**src/rtl/deb_scan_pkg.sv**
```systemverilog
// Shared types, default constants and the round-robin pick helper for the debounce scan controller.
package deb_scan_pkg;

  typedef enum logic [0:0] {ST_IDLE, ST_SCAN} deb_state_e;

  localparam int DEB_TICK_DIV_DEF = 10000;
  localparam int DEB_CNT_W_DEF    = 5;

  // Channel-index width. Clamped to 1 so that a single-channel build still has a legal vector.
  function automatic int ch_width(input int n);
    return (n > 1) ? $clog2(n) : 1;
  endfunction

  // First set bit of pend at or after ptr, wrapping at n; returns ptr when nothing is set.
  function automatic logic [4:0] rr_pick(input logic [31:0] pend, input logic [4:0] ptr,
                                         input int n);
    logic [4:0] pick;
    logic       found;
    int         c;
    pick  = ptr;
    found = 1'b0;
    for (int i = 0; i < 32; i++) begin
      if (i < n) begin
        c = int'(ptr) + i;
        if (c >= n) c = c - n;
        if (!found && pend[c[4:0]]) begin
          pick  = c[4:0];
          found = 1'b1;
        end
      end
    end
    return pick;
  endfunction

endpackage

```
**src/rtl/deb_scan_ctrl_if.sv**
```systemverilog
// Event handshake bundle between the debounce controller (master) and the register/IRQ logic (slave).
interface deb_scan_ctrl_if #(parameter int N_CH = 8);
  import deb_scan_pkg::*;

  localparam int CH_W = ch_width(N_CH);

  logic            evt_valid;
  logic [CH_W-1:0] evt_ch;
  logic            evt_level;
  logic            evt_ready;

  modport master (output evt_valid, output evt_ch, output evt_level, input evt_ready);
  modport slave  (input evt_valid, input evt_ch, input evt_level, output evt_ready);
endinterface

```
**src/rtl/deb_rr_arb.sv**
```systemverilog
// Pending-flag store and round-robin event presenter; a new accept on a channel beats its clear.
module deb_rr_arb
  import deb_scan_pkg::*;
#(
  parameter int N_CH = 8
) (
  input  logic            clk,
  input  logic            res,
  input  logic            ena,
  input  logic [N_CH-1:0] set_pend,
  input  logic [N_CH-1:0] filt,
  deb_scan_ctrl_if.master evt
);

  localparam int CH_W = ch_width(N_CH);

  logic [N_CH-1:0] pend;
  logic [N_CH-1:0] pend_n;
  logic [CH_W-1:0] rr_ptr;
  logic [CH_W-1:0] pick;
  logic            hs;

  assign hs   = evt.evt_valid && evt.evt_ready;
  assign pick = CH_W'(rr_pick(32'(pend), 5'(rr_ptr), N_CH));

  always_comb begin
    pend_n = pend;
    if (hs) pend_n[evt.evt_ch] = 1'b0;
    pend_n = pend_n | set_pend;
    if (!ena) pend_n = '0;
  end

  // A presented event stays frozen until accepted, so each handshake costs one idle cycle.
  always_ff @(posedge clk or posedge res) begin
    if (res) begin
      pend          <= '0;
      rr_ptr        <= '0;
      evt.evt_valid <= 1'b0;
      evt.evt_ch    <= '0;
      evt.evt_level <= 1'b0;
    end else begin
      pend <= pend_n;
      if (!ena) begin
        evt.evt_valid <= 1'b0;
      end else if (hs) begin
        evt.evt_valid <= 1'b0;
        rr_ptr        <= (evt.evt_ch == CH_W'(N_CH - 1)) ? '0 : evt.evt_ch + CH_W'(1);
      end else if (!evt.evt_valid && (pend != '0)) begin
        evt.evt_valid <= 1'b1;
        evt.evt_ch    <= pick;
        evt.evt_level <= filt[pick];
      end
    end
  end

endmodule

```
**src/rtl/deb_scan_ctrl.sv**
```systemverilog
// Time-multiplexed debounce: shared tick prescaler and scan FSM walking per-channel counters.
// Optional DEB_SCAN_SYNC_EN adds a 2-flop input synchronizer in front of all uses of data_in.
module deb_scan_ctrl
  import deb_scan_pkg::*;
#(
  parameter int N_CH     = 8,
  parameter int TICK_DIV = DEB_TICK_DIV_DEF,
  parameter int CNT_W    = DEB_CNT_W_DEF
) (
  input  logic             clk,
  input  logic             res,
  input  logic             ena,
  input  logic [CNT_W-1:0] deb_time,
  input  logic [N_CH-1:0]  data_in,
  output logic [N_CH-1:0]  data_out,
  output logic             busy,
  deb_scan_ctrl_if.master  evt
);

  localparam int CH_W  = ch_width(N_CH);
  localparam int PRE_W = (TICK_DIV > 1) ? $clog2(TICK_DIV) : 1;

  logic [N_CH-1:0]  din;
  logic [N_CH-1:0]  filt;
  logic [CNT_W-1:0] cnt [N_CH];
  logic [N_CH-1:0]  set_pend;
  logic [PRE_W-1:0] pre;
  logic             tick;
  deb_state_e       state, state_n;
  logic [CH_W-1:0]  idx, idx_n;
  logic             in_bit, differ, accept;

`ifdef DEB_SCAN_SYNC_EN
  logic [N_CH-1:0] sync_q1, sync_q2;

  always_ff @(posedge clk or posedge res) begin
    if (res) begin
      sync_q1 <= '0;
      sync_q2 <= '0;
    end else begin
      sync_q1 <= data_in;
      sync_q2 <= sync_q1;
    end
  end

  assign din = sync_q2;
`else
  assign din = data_in;
`endif

  assign tick = ena && (pre == PRE_W'(TICK_DIV - 1));

  always_ff @(posedge clk or posedge res) begin
    if (res)            pre <= '0;
    else if (!ena || tick) pre <= '0;
    else                pre <= pre + PRE_W'(1);
  end

  always_ff @(posedge clk or posedge res) begin
    if (res) begin
      state <= ST_IDLE;
      idx   <= '0;
    end else begin
      state <= state_n;
      idx   <= idx_n;
    end
  end

  always_comb begin
    state_n = state;
    idx_n   = idx;
    if (!ena) begin
      state_n = ST_IDLE;
      idx_n   = '0;
    end else begin
      case (state)
        ST_IDLE: if (tick) begin
          state_n = ST_SCAN;
          idx_n   = '0;
        end
        ST_SCAN: if (idx == CH_W'(N_CH - 1)) begin
          state_n = ST_IDLE;
          idx_n   = '0;
        end else begin
          idx_n = idx + CH_W'(1);
        end
        default: begin
          state_n = ST_IDLE;
          idx_n   = '0;
        end
      endcase
    end
  end

  assign busy   = (state == ST_SCAN);
  assign in_bit = din[idx];
  assign differ = (in_bit != filt[idx]);
  // >= rather than == so that lowering deb_time mid-count still accepts instead of wrapping.
  assign accept = ena && busy && differ && (cnt[idx] >= deb_time);

  always_comb begin
    set_pend = '0;
    if (accept) set_pend[idx] = 1'b1;
  end

  always_ff @(posedge clk or posedge res) begin
    if (res) begin
      filt <= '0;
      for (int i = 0; i < N_CH; i++) cnt[i] <= '0;
    end else if (!ena) begin
      filt <= din;
      for (int i = 0; i < N_CH; i++) cnt[i] <= '0;
    end else if (busy) begin
      if (!differ) begin
        cnt[idx] <= '0;
      end else if (accept) begin
        filt[idx] <= in_bit;
        cnt[idx]  <= '0;
      end else begin
        cnt[idx] <= cnt[idx] + CNT_W'(1);
      end
    end
  end

  assign data_out = ena ? filt : din;

  deb_rr_arb #(.N_CH(N_CH)) u_arb (
    .clk      (clk),
    .res      (res),
    .ena      (ena),
    .set_pend (set_pend),
    .filt     (filt),
    .evt      (evt)
  );

endmodule

```
**src/flat_wrapper.sv**
```systemverilog
// flat-port wrapper written by rule: the top's interface ports become plain ports
module deb_scan_ctrl_flat import deb_scan_pkg::*;
#(
  parameter int N_CH     = 8,
  parameter int TICK_DIV = DEB_TICK_DIV_DEF,
  parameter int CNT_W    = DEB_CNT_W_DEF
)
  (clk, res, ena, deb_time, data_in, data_out, busy, evt_evt_valid, evt_evt_ch, evt_evt_level, evt_evt_ready);
  deb_scan_ctrl_if #(.N_CH(N_CH)) evt_i ();
  input  logic clk;
  input  logic res;
  input  logic ena;
  input  logic [CNT_W-1:0] deb_time;
  input  logic [N_CH-1:0] data_in;
  output logic [N_CH-1:0] data_out;
  output logic busy;
  output wire logic [$bits(evt_i.evt_valid)-1:0] evt_evt_valid;
  output wire logic [$bits(evt_i.evt_ch)-1:0] evt_evt_ch;
  output wire logic [$bits(evt_i.evt_level)-1:0] evt_evt_level;
  input wire logic [$bits(evt_i.evt_ready)-1:0] evt_evt_ready;
  assign evt_evt_valid = evt_i.evt_valid;
  assign evt_evt_ch = evt_i.evt_ch;
  assign evt_evt_level = evt_i.evt_level;
  assign evt_i.evt_ready = evt_evt_ready;
  deb_scan_ctrl #(.N_CH(N_CH), .TICK_DIV(TICK_DIV), .CNT_W(CNT_W)) u_core (.clk(clk), .res(res), .ena(ena), .deb_time(deb_time), .data_in(data_in), .data_out(data_out), .busy(busy), .evt(evt_i));
endmodule
```
**config.mk**
```make
export PLATFORM = asap7
export DESIGN_NAME = deb_scan_ctrl_flat
export DESIGN_NICKNAME = d
export VERILOG_FILES = /design/src/rtl/deb_scan_pkg.sv /design/src/rtl/deb_scan_ctrl_if.sv /design/src/rtl/deb_rr_arb.sv /design/src/rtl/deb_scan_ctrl.sv /design/src/flat_wrapper.sv
export SDC_FILE = /design/constraint.sdc
export NUM_CORES = 1
export LEC_CHECK = 0
export BUFFER_PORTS_ARGS = -buffer_cell BUFx2_ASAP7_75t_R
export CAP_MARGIN = 0
export CORE_UTILIZATION = 40
export CORNER = BC
export DETAILED_ROUTE_END_ITERATION = 6
export SLEW_MARGIN = 20
export SYNTH_ARGS = -nofsm -noshare
export SYNTH_HDL_FRONTEND = slang
export SYNTH_SLANG_ARGS = --single-unit
```
**constraint.sdc**
```tcl
# times in ps, capacitances in fF
create_clock -name clk -period 410 [get_ports clk]
set_input_delay 61.5 -clock clk [delete_from_list [all_inputs] [get_ports clk]]
set_output_delay 61.5 -clock clk [all_outputs]
set_load 3 [all_outputs]
```
Word level (Yosys, flattened, before mapping)
Index checks and enable logic that the tools add are counted.
{"block": "word_totals", "wordCells": 188, "ff_bits": 82, "in_bits": 17, "output_inout_bits": 14}
{"block": "classes", "add_sub_neg": 19, "n_eq_ne": 9, "bitwise_logic": 8, "n_reduce_logical": 30, "muxes": 81, "order_cmp": 24}
{"cell": "two-way mux 40 bit", "n": 4}
{"cell": "two-way mux 8 bit", "n": 8}
{"cell": "two-way mux 5 bit", "n": 11}
{"cell": "< comparator 5 x 6 -> 1 bit, second input constant", "n": 8}
{"cell": "bitwise AND 40 bit", "n": 1}
{"cell": "binary-select mux 1 bit (select 5 bit)", "n": 8}
{"cell": "bitwise mux 40 bit", "n": 1}
{"cell": "NOT 40 bit", "n": 1}
{"cell": "two-way mux 3 bit", "n": 12}
{"cell": "subtractor 4 x 4 -> 5 bit, second input constant", "n": 7}
{"cell": ">= comparator 4 bit, second input constant", "n": 8}
{"cell": "two-way mux 1 bit", "n": 26}
{"cell": "adder 3 x 3 -> 4 bit, second input constant", "n": 4}
{"cell": "logical AND 1 bit", "n": 16}
{"cell": "binary-select mux 5 bit (select 3 bit)", "n": 1}
{"cell": "demux 5 bit (select 3 bit)", "n": 1}
{"cell": "adder 14 x 1 -> 14 bit, second input constant", "n": 1}
{"cell": "== test 14 bit, second input constant", "n": 1}
{"cell": "two-way mux 14 bit", "n": 1}
{"cell": "< comparator 3 x 4 -> 1 bit, second input constant", "n": 3}
{"cell": "binary-select mux 1 bit (select 3 bit)", "n": 3}
{"cell": "logical NOT 1 bit", "n": 9}
{"cell": "adder 3 x 2 -> 4 bit, second input constant", "n": 2}
{"cell": "bitwise AND 8 bit", "n": 1}
{"cell": "25 further kinds", "n": 33}

Longest topological paths before layout
Gate-level depths: netlist of run 1.
{"block": "depth", "depth_word": 28, "ltp_mapped": 13, "depth_no_buf": 10}

Modules after synthesis
Synthesis of run 1 repeated with hierarchy kept, for this count alone.
{"block": "unflattened", "hier_cells": 689, "area_unflattened_um2": 89.390}
{"module": "deb_scan_ctrl", "instances": 1, "cells_each": 466, "area_each_um2": 62.213, "seq_area_each_um2": 25.019}
{"module": "deb_rr_arb", "instances": 1, "cells_each": 223, "area_each_um2": 27.177, "seq_area_each_um2": 6.065}

Worst setup path after synthesis of run 1
OpenSTA, ideal clock, no wires.
{"block": "synth_timing", "kind": "reg-to-reg", "from": "register u_core.idx[1]", "to": "register u_core.cnt[11] (netlist name)", "n_path_buf": 2, "arrival_ps": 294.4, "stages_incl_launch_ff": 12, "period_less_slack_ps": 309.1, "t_required_ps": 395.3, "slack_ps": 100.9, "setup_ps": 14.7, "path_cell_list": "DFFASRHQNx1 BUFx2 OA211x2 OR3x1 AO21x1 MAJx2 MAJx2 AO21x1 NAND2x1 BUFx2 AND5x1 AO21x1"}
{"block": "synth_between", "elab_chain_len": 11, "elab_cells_between_ends": 25, "classes_between": "add/sub: 1; order compare: 3; eq/ne: 1; mux: 14; bitwise: 3; reduce/logical: 3"}
{"item": "start, declared", "line": "deb_scan_ctrl.sv:30", "rtl": "logic [CH_W-1:0] idx, idx_n;"}
{"item": "start signal, assigned", "line": "deb_scan_ctrl.sv:65", "rtl": "idx <= idx_n;"}
{"item": "parallel branches: the longest is 8 deep, another holds adder 5 x 1 -> 5 bit"}
{"item": "two-way mux 40 bit *", "line": "deb_scan_ctrl.sv:114", "rtl": "if (!differ) begin"}
{"item": "two-way mux 40 bit *", "line": "deb_scan_ctrl.sv:113", "rtl": "end else if (busy) begin"}
{"item": "two-way mux 40 bit *", "line": "deb_scan_ctrl.sv:110", "rtl": "end else if (!ena) begin"}
{"item": "end signal, assigned by index", "line": "deb_scan_ctrl.sv:120", "rtl": "cnt[idx] <= cnt[idx] + CNT_W'(1);"}
{"item": "end, declared", "line": "deb_scan_ctrl.sv:25", "rtl": "logic [CNT_W-1:0] cnt [N_CH];"}
Every way passes the cells marked *. The select of a mux whose other input is x is not followed.
A chain may end at the register's enable or synchronous reset.

Worst setup path after layout of run 1
{"block": "layout_timing", "from": "register u_core.u_arb.rr_ptr[1]", "to": "register u_core.u_arb.evt.evt_level (netlist name)"}
{"block": "layout_between", "elab_chain_len": 28, "elab_cells_between_ends": 78, "classes_between": "add/sub: 15; order compare: 8; mux: 41; reduce/logical: 14"}
{"item": "start, declared", "line": "deb_rr_arb.sv:19", "rtl": "logic [CH_W-1:0] rr_ptr;"}
{"item": "start signal, assigned", "line": "deb_rr_arb.sv:47", "rtl": "rr_ptr <= (evt.evt_ch == CH_W'(N_CH - 1)) ? '0 : evt.evt_ch + CH_W'(1);"}
{"item": "parallel branches: the longest is 25 deep, another holds subtractor 4 x 4 -> 5 bit"}
{"item": "two-way mux 3 bit *", "line": "deb_scan_pkg.sv:26", "rtl": "if (!found && pend[c[4:0]]) begin"}
{"item": "binary-select mux 1 bit (select 3 bit) *", "line": "deb_rr_arb.sv:51", "rtl": "evt.evt_level <= filt[pick];"}
{"item": "two-way mux 1 bit (not written as such) *", "line": "deb_rr_arb.sv:51"}
Marked as above.

==> summary.md, run 1 <==
| Metric | Value |
|---|---|
| Final Hold Viols | 0 |
| Setup repair bufs after CTS | 0 |
| Wire length on M3 | 1027 µm |
| Simple-gate share of the synthesized area | 29.28% |
| 1st-iter DRT viols | 181 |
| TritonCTS Buffers | 9 |
| Sw Pwr | 0.1824 mW |
| Comb power frac | 23.4% |
| Max-cap violations | 0 |
| Top post-synthesis cells by area | DFFASRHQNx1, NAND2x1, OA211x2 |
| CP max-delay cell | DFFASRHQNx1 |
| Adder-cell share of the synthesized area | 0.2977% |
| Row cnt | 54 |
| Slew Viols, Final | 0 |
| Worst EP arrival | 400 ps |
| Fin Clk Skew | 4.150 ps |
| Vias in the first global route | 6138 |
| Reg2reg start | u_core.u_arb.rr_ptr[1]$_DFFE_PP0P_ |
| Residual DRC | 0 |
| Critical Path End | u_core.u_arb.evt.evt_level$_DFFE_PP0P_ |
| Status | complete, no violations |
| Slew @ Worst Pin | 155.1 ps |
| I/O Buffers | 30 |
| GRT Util Overall | 8.727% |
| Final TNS setup | 0 ps |
| Synth cell types | 41 |
| Number of H-tree levels | 3 |
| Post-synth top cells | NAND2x1, DFFASRHQNx1, INVx1, OA211x2, AND2x2 |
| Seq/Total Area, Yosys | 35.26% |
| Syn avg cell area | 0.1287 µm² |
| Post-synth ARST share | 100.0% |
| Critical path data required time | 445 ps |
| RSZ-0062 raised after global routing | no |
| Drt pass-1 iters | 4 |
| Worst-path fanout max | 23 |
| Total gr overflow | 0 |
| Period minus WS final | 364.9 ps |
| Cell area after synthesis | 88.15 µm² |
| Smallest setup slack after layout | 45.13 ps |
| Hold_sp | data_in[7] |
| Final Core Density | 44.54% |
| Hold_ws | 26.69 ps |
| Clock tree from TritonCTS | done |
| Flop pwr share | 38.2% |
| Power per cell area | 5031 nW/µm² |
| Setup WS pre-CTS | 55.11 ps |
| Cells resized by post-CTS repair | 0 |
| Global-route wire length before repair | 3195 µm |
| Tcrit/Tclk final | 88.99% |
| Vias | 6855 |
| Die Area | 283.8 µm² |
| Hold-fix buffers, CTS | 0 |
| Type of origin of the critical path | flip-flop |
| CP top delay family | simple AND/OR/NAND/NOR gates |
| Compound-Gate Fraction of Synth Area | 24.43% |
| Routed length per instance | 2.298 µm |
| WP depth | 11 |
| Ant. Diodes | 0 |
| Xor/xnor share of the synthesized area | 2.944% |
| Die X | 16.85 µm |
| Post-Syn Instances | 685 |
| Setup crit start | u_core.u_arb.rr_ptr[1]$_DFFE_PP0P_ |
| Synth Register Bits | 82 |
| Final setup vio count | 0 |
| Most frequent cell after synthesis | NAND2x1 |
| Worst-path cell chain | BUFx6f -> NAND2x1 -> OA211x2 -> OR3x1 -> OA211x2 -> AND5x1 -> OR4x1 -> XNOR2x1 -> NAND2x1 -> AO31x2 -> AO221x1 |
| Fin nets | 793 |
| CTS sink cnt | 82 |
| Io pins | 31 |
| Reg2Reg Setup Slack | 45 ps |
| Synth top area share | 35.26% |
| Hold WC Path Type | input pin to flip-flop |
| Warnings from Yosys | 1 |
| Internal | 0.3010 mW |
| Largest vdd supply drop | 1.635 mV |
| Longest Clk Path Bufs | 2 |
| Slew headroom | 51.54% |
| Largest net degree at the start of global routing | 60 |
| Leakage | 55.65 nW |
| Wire length on M2 | 816 µm |
| Max Fclk | 2.741 GHz |
| Reg clk slew, reported paths | 21 ps |
| DRT Wirelength | 2043 µm |
| Core box area | 215.7 µm² |
| Initial core utilization | 40.86% |
| Worst-Skew Late Latency | 49 ps |
| Largest family of logic cells by synthesized area | simple AND/OR/NAND/NOR gates |
| Setup Crit Path Kind | flip-flop to flip-flop |
| Main synth FF type | DFFASRHQNx1 |
| Synth area leader | DFFASRHQNx1 |
| Routability cong. | 0.6118 |
| Largest stage delay on the critical path | 71 ps |
| Switch share | 37.72% |
| Power Total | 0.4834 mW |
| Layout area overhead | 8.997% |
| DRT antenna net count | 0 |
| Die Span Y | 16.85 µm |
| Element type at the critical path end | flip-flop |
| R2R Path End | u_core.u_arb.evt.evt_level$_DFFE_PP0P_ |
| Critical path buffers and inverters | 1 |
| Share of cells above drive strength 1 | 29.58% |
| Root buffer cell | BUFx4 |
| Worst Reg-to-Reg Cells | 11 |
| Clock power frac | 38.4% |
| Vias/cell | 7.711 |
| Hpwl dp | 1480 µm |
| DR WL M4 | 164 µm |
how the worst min path moves through the flow:
stage | end | slack [ps] | cells after the start
global placement | u_core.cnt[10]$_DFFE_PP0P_ | 46 | 2
detailed placement | u_core.cnt[32]$_DFFE_PP0P_ | 46 | 2
global route | u_core.filt[7]$_DFFE_PP0P_ | 23 | 2
finish | u_core.filt[7]$_DFFE_PP0P_ | 27 | 2
floorplan | u_core.cnt[10]$_DFFE_PP0P_ | 45 | 2
CTS | u_core.filt[7]$_DFFE_PP0P_ | 24 | 2
power by group through the flow:
stage          sequential [mW]  combinational, mW  clock (mW)
2_1_floorplan            0.188              0.103           0
3_3_place_gp             0.190              0.111           0
3_5_place_dp             0.190              0.113           0
4_1_cts                  0.185              0.113       0.188
5_1_grt                  0.185              0.119       0.197
6_report                 0.185              0.113       0.186
worst register-to-register path, delay by kind of cell, from the launching register on:
kind | cells | stage delay [ps]
AO/OA/AOI/OAI | 4 | 96
XOR/XNOR | 1 | 29
buffers and inverters | 1 | 31
flip-flops | 1 | 71
AND/OR/NAND/NOR | 5 | 124
placed cells by master, fill, tap and decap left out, drive strengths merged, types with 7 or more instances in the layout:
cell type,count
NAND2,90
DFFASRHQN,82
TIEHI,82
INV,74
OA211,61
BUF,54
AND2,47
AO21,41
OR3,40
AND3,40
OA21,28
AO32,24
NOR2,18
OR2,12
AND4,12
XNOR2,12
OR4,8
NOR3,7
AOI21,7
flip-flops by register name, summed over array words and instances, names as in the netlist:
register / cells
u_core.u_arb.rr_ptr: 3
u_core.filt: 8
u_core.u_arb.pend: 8
u_core.idx: 3
u_core.u_arb.evt.evt_ch: 3
u_core.u_arb.evt.evt_level: 1
u_core.busy: 1
u_core.u_arb.evt.evt_valid: 1
u_core.cnt: 40
u_core.pre: 14
logic make-up after synthesis:
logic type | Yosys count
xor+xnor | 16
fa+ha+maj | 2
buf+inv | 113
flops | 82
simple gates | 282
other cells | 1
compound gates | 189
layout make-up:
class | count | area (µm²)
clock buffers | 12 | 1.239
clock inverters | 4 | 0.3208
fillers | 1116 | 119.6
inverters | 70 | 3.091
multi-input cells | 489 | 50.20
flip-flops and latches | 82 | 31.08
well taps | 108 | 3.149
tie cells | 82 | 3.587
repair buffers | 42 | 3.412
per-layer routing:
| layer | vias to the layer above | track usage [%] | part of all wire, % |
|---|---|---|---|
| M7 | - | 0 | 0 |
| M6 | 0 | 0 | 0 |
| M5 | 0 | 1.822 | 1.7 |
| M4 | 35 | 1.510 | 8.0 |
| M3 | 439 | 17.72 | 50 |
| M2 | 3863 | 21.34 | 40 |
| M1 | 2518 | - | - |
per-stage QoR:
step,area [µm²],instances
floorplan,91.69,766
global placement,94.52,873
detailed placement,94.52,873
CTS,96.08,889
global route,96.08,889
finish,96.08,889
No activity file was read; power rests on OpenSTA's default activity.
==> inputs of run 2 (changes only) <==
Settings changed: CTS_CLUSTER_DIAMETER set to 40, PLACE_DENSITY set to 0.59.
==> summary.md, run 2 (synthesis results as in run 1) <==
| Metric | Value |
|---|---|
| Io pins | 31 |
| Worst EP arrival | 402 ps |
| Share of cells above drive strength 1 | 29.76% |
| Type of origin of the critical path | flip-flop |
| Largest register by flop count | u_core.cnt |
| Max reg flops | 40 |
| Core box area | 215.7 µm² |
| Tcrit/Tclk final | 89.63% |
| Max Fclk | 2.721 GHz |
| Hold_sp | data_in[7] |
| Number of H-tree levels | 3 |
| Largest net degree at the start of global routing | 53 |
| Worst-Skew Late Latency | 49 ps |
| Setup crit start | u_core.idx[0]$_DFFE_PP0P_ |
| Top flop regs | u_core.cnt x40, u_core.pre x14 |
| GRT Util Overall | 8.759% |
| Design Area, Final | 96.62 µm² |
| Slew Viols, Final | 0 |
| CTS sink cnt | 82 |
| TritonCTS Buffers | 9 |
| Vias | 6934 |
| Hpwl dp | 1510 µm |
| Cells resized by post-CTS repair | 0 |
| Reg clk slew, reported paths | 20 ps |
| Final setup vio count | 0 |
| Max-cap violations | 0 |
| Fin nets | 795 |
| Commonest non-fill, non-tap cell in the layout | NAND2x1 |
| Row cnt | 54 |
| Period minus WS final | 367.5 ps |
| Layout area overhead | 9.609% |
| Hold WC Path Type | input pin to flip-flop |
| Routed length per instance | 2.312 µm |
| Final TNS setup | 0 ps |
| Status | complete, no violations |
| DRT Wirelength | 2060 µm |
| Initial core utilization | 40.86% |
| Placed insts | 875 |
| Die Span Y | 16.85 µm |
| Reg2reg start | u_core.idx[0]$_DFFE_PP0P_ |
| Leakage | 56.36 nW |
| Slew headroom | 43.37% |
| RSZ-0062 raised after global routing | no |
| Slew @ Worst Pin | 181.2 ps |
| Final Hold Viols | 0 |
| DRT antenna net count | 0 |
| Routability cong. | 0.5821 |
| 1st-iter DRT viols | 176 |
| Fin Clk Skew | 4.149 ps |
| Drt pass-1 iters | 4 |
| Hold-fix buffers, CTS | 0 |
| Vias in the first global route | 6088 |
| Total gr overflow | 0 |
| Ant. Diodes | 0 |
| Setup Crit Path Kind | flip-flop to flip-flop |
| Power Total | 0.5087 mW |
| Residual DRC | 0 |
| Vias/cell | 7.782 |
| Setup repair bufs after CTS | 0 |
| Highest-count cells in the layout ignoring fill and taps | NAND2x1, DFFASRHQNx1, TIEHIx1 |
| Sequential cell area | 31.08 µm² |
| Largest vdd supply drop | 1.638 mV |
| Fin cells | 891 |
| Filler cells | 1100 |
| Area of the multi-input gates | 50.20 µm² |
| Longest Clk Path Bufs | 2 |
| Power per cell area | 5265 nW/µm² |
| Root buffer cell | BUFx4 |
| DP Area | 94.76 µm² |
| Die Area | 283.8 µm² |
| Die X | 16.85 µm |
| Global-route wire length before repair | 3206 µm |
| Element type at the critical path end | flip-flop |
| Clock tree from TritonCTS | done |
| Worst-path fanout max | 18 |
| I/O Buffers | 30 |
| Critical path data required time | 444 ps |
| Final Core Density | 44.79% |
[run 2: cell types whose count changed in the layout (fill, tap and decap cells not counted)]
cell    previous run  this run
BUFx12             0         2
BUFx2             32        31
BUFx3              9        10
BUFx6f             3         4
INVx3              3         2
INVx4              0         1
INVx5              1         0
[run 2: power by group]
part,switching [mW],internal (mW),total [mW]
registers,0.00661,0.178,0.184
clock network,0.107,0.103,0.211
logic,0.0660,0.0478,0.114
[run 2: per-layer routing]
metal | wire length, µm | part of all wire [%] | track usage (%) | vias to the layer above
M1 | - | - | - | 2522
M2 | 822 | 40 | 21.64 | 3967
M3 | 1034 | 50 | 17.79 | 418
M4 | 180 | 8.7 | 1.635 | 27
M5 | 23 | 1.1 | 1.463 | 0
M6 | 0 | 0 | 0 | 0
M7 | 0 | 0 | 0 | -
[run 2: final cells by class]
cell class	instances	area share, %
Multi-Input combinational cell	489	51.95
Tap cell	108	3.259
Tie cell	82	3.712
Sequential cell	82	32.17
Timing Repair Buffer	44	3.772
Clock inverter	3	0.2414
Inverter	70	3.199
Clock buffer	13	1.690
[run 2: stage by stage]
step / setup WS (ps) / hold slack (ps)
2_1_floorplan: 100.9 / 44.80
3_3_place_gp: 55.72 / 46.68
3_5_place_dp: 49.75 / 46.96
4_1_cts: 47.82 / 27.33
5_1_grt: 35.24 / 25.74
6_report: 42.52 / 28.25
[run 2: path summary, 6_finish.rpt]
check                      cells past startpoint  slack (ps)                            endpoint
setup / recovery                              11          43          u_core.cnt[23]$_DFFE_PP0P_
hold / removal                                 2          28          u_core.filt[7]$_DFFE_PP0P_
setup reg to reg                              11          43          u_core.cnt[23]$_DFFE_PP0P_
hold reg to reg                                2          47          u_core.cnt[33]$_DFFE_PP0P_
max in group asynchronous                      3         277               u_core.busy$_DFF_PP0_
min in group asynchronous                      2          51  u_core.u_arb.rr_ptr[2]$_DFFE_PP0P_
[run 2: critical path, stage by stage, from the launching register on]
cell and delay (ps):
DFFASRHQNx1 77, INVx1 22, BUFx3 24, NAND2x1 8, OA211x2 26, OR3x1 23, NAND2x1 19, OAI22x1 12
AO21x1 24, NAND2x1 44, AND3x1 38, OA211x2 25
==> inputs of run 3 (changes only) <==
Settings changed: BUFFER_PORTS_ARGS -buffer_cell BUFx2_ASAP7_75t_R to -buffer_cell BUFx4_ASAP7_75t_R.
Clock period 410 ps to 395 ps, I/O delays scaled along.
==> summary.md, run 3 (synthesis results as in run 1) <==
| Metric | Value |
|---|---|
| Cells resized by post-CTS repair | 0 |
| Final TNS setup | 0 ps |
| Type of origin of the critical path | flip-flop |
| Vias | 6847 |
| Setup crit start | u_core.u_arb.rr_ptr[1]$_DFFE_PP0P_ |
| Core box area | 215.7 µm² |
| Setup Crit Path Kind | flip-flop to flip-flop |
| Power per cell area | 5223 nW/µm² |
| Largest vdd supply drop | 1.659 mV |
| TritonCTS Buffers | 9 |
| Slew @ Worst Pin | 167.0 ps |
| Setup WS pre-CTS | 39.46 ps |
| Total gr overflow | 0 |
| Hold WC Path Type | input pin to async pin |
| Routed length per instance | 2.274 µm |
| Layout area overhead | 10.57% |
| Max reg flops | 40 |
| Fin Clk Skew | 3.664 ps |
| Tcrit/Tclk final | 92.33% |
| Clock tree from TritonCTS | done |
| Longest Clk Path Bufs | 2 |
| 1st-iter DRT viols | 130 |
| DRT Wirelength | 2035 µm |
| Slew Viols, Final | 0 |
| Hpwl dp | 1496 µm |
| Root buffer cell | BUFx4 |
| CP max-delay cell | DFFASRHQNx1 |
| Reg clk slew, reported paths | 19 ps |
| Largest net degree at the start of global routing | 83 |
| Largest register by flop count | u_core.cnt |
| Worst EP arrival | 400 ps |
| Row cnt | 54 |
| Highest-count cells in the layout ignoring fill and taps | NAND2x1, DFFASRHQNx1, TIEHIx1 |
| CTS sink cnt | 82 |
| Critical path data required time | 430 ps |
| Hold-fix buffers, CTS | 0 |
| Final setup vio count | 0 |
| Die Area | 283.8 µm² |
| GRT Util Overall | 8.744% |
| Max Fclk | 2.742 GHz |
| Max-cap violations | 0 |
| Leakage | 57.34 nW |
| Top flop regs | u_core.cnt x40, u_core.pre x14 |
| RSZ-0062 raised after global routing | no |
| Element type at the critical path end | flip-flop |
| Placed insts | 879 |
| Commonest non-fill, non-tap cell in the layout | NAND2x1 |
| Die X | 16.85 µm |
| Largest stage delay on the critical path | 66 ps |
| Reg2reg start | u_core.u_arb.rr_ptr[1]$_DFFE_PP0P_ |
| Period minus WS final | 364.7 ps |
| Vias/cell | 7.650 |
| Global-route wire length before repair | 3211 µm |
| Filler cells | 1125 |
| Ant. Diodes | 0 |
| Smallest setup slack after layout | 30.31 ps |
| Slew headroom | 47.81% |
| Number of H-tree levels | 3 |
| Setup repair bufs after CTS | 0 |
| Vias in the first global route | 6109 |
| Power Total | 0.5091 mW |
| Worst-path fanout max | 20 |
| Initial core utilization | 40.86% |
| Drt pass-1 iters | 4 |
| Routability cong. | 0.5833 |
| Status | complete, no violations |
| Worst-path cell chain | BUFx3 -> NAND2x2 -> OA211x2 -> OR3x1 -> AOI22x1 -> AND5x1 -> OR4x1 -> XNOR2x1 -> OR2x2 -> AO31x2 -> AO221x1 |
| Final Hold Viols | 0 |
| Fin cells | 895 |
| Die Span Y | 16.85 µm |
| Fin nets | 799 |
| Share of cells above drive strength 1 | 30.11% |
| Critical path buffers and inverters | 1 |
| DRT antenna net count | 0 |
| I/O Buffers | 30 |
| Residual DRC | 0 |
| Io pins | 31 |
| Worst-Skew Late Latency | 49 ps |
| CP top delay family | simple AND/OR/NAND/NOR gates |
## run 3: final cells by class
type	count	area, µm²	area share (%)
multi-input cells	489	50.20	51.50
flip-flops and latches	82	31.08	31.89
repair buffers	48	4.753	4.877
tie cells	82	3.587	3.680
well taps	108	3.149	3.231
inverters	70	3.091	3.171
clock buffers	13	1.312	1.346
clock inverters	3	0.2916	0.2992
## run 3: path summary, 6_finish.rpt
| path | endpoint | slack [ps] | cells past startpoint |
|---|---|---|---|
| setup / recovery | u_core.u_arb.evt.evt_level$_DFFE_PP0P_ | 30 | 11 |
| hold / removal | u_core.u_arb.pend[4]$_DFF_PP0_ | 29 | 3 |
| setup reg to reg | u_core.u_arb.evt.evt_level$_DFFE_PP0P_ | 30 | 11 |
| hold reg to reg | u_core.cnt[10]$_DFFE_PP0P_ | 46 | 2 |
| max in group asynchronous | u_core.filt[6]$_DFFE_PP0P_ | 309 | 3 |
| min in group clk | u_core.filt[7]$_DFFE_PP0P_ | 29 | 2 |
## run 3: per-layer routing
metal	track usage, %	vias to the layer above	wire, µm
M7	0	-	0
M6	0	0	0
M5	1.779	0	31
M4	1.344	32	162
M3	17.54	413	1018
M2	21.87	3873	822
M1	-	2529	-
## run 3: metrics by stage
| step | area [µm²] | hold WS [ps] | utilization [%] |
|---|---|---|---|
| after CTS | 97.47 | 26.96 | 45.18 |
| after floorplan | 91.69 | 44.80 | - |
| after global placement | 95.86 | 45.87 | 44.44 |
| after detailed placement | 95.86 | 46.35 | 44.44 |
| final | 97.47 | 28.51 | 45.18 |
| after global routing | 97.47 | 25.80 | 45.18 |
## run 3: where the power goes
group          switching [mW]  total [mW]  internal [mW]
clock network           0.114       0.195         0.0811
logic                  0.0678       0.122         0.0542
registers             0.00741       0.192          0.184
## run 3: worst min-delay path, delay by kind of cell
family | cells | cell delay [ps]
buf+inv | 3 | 44
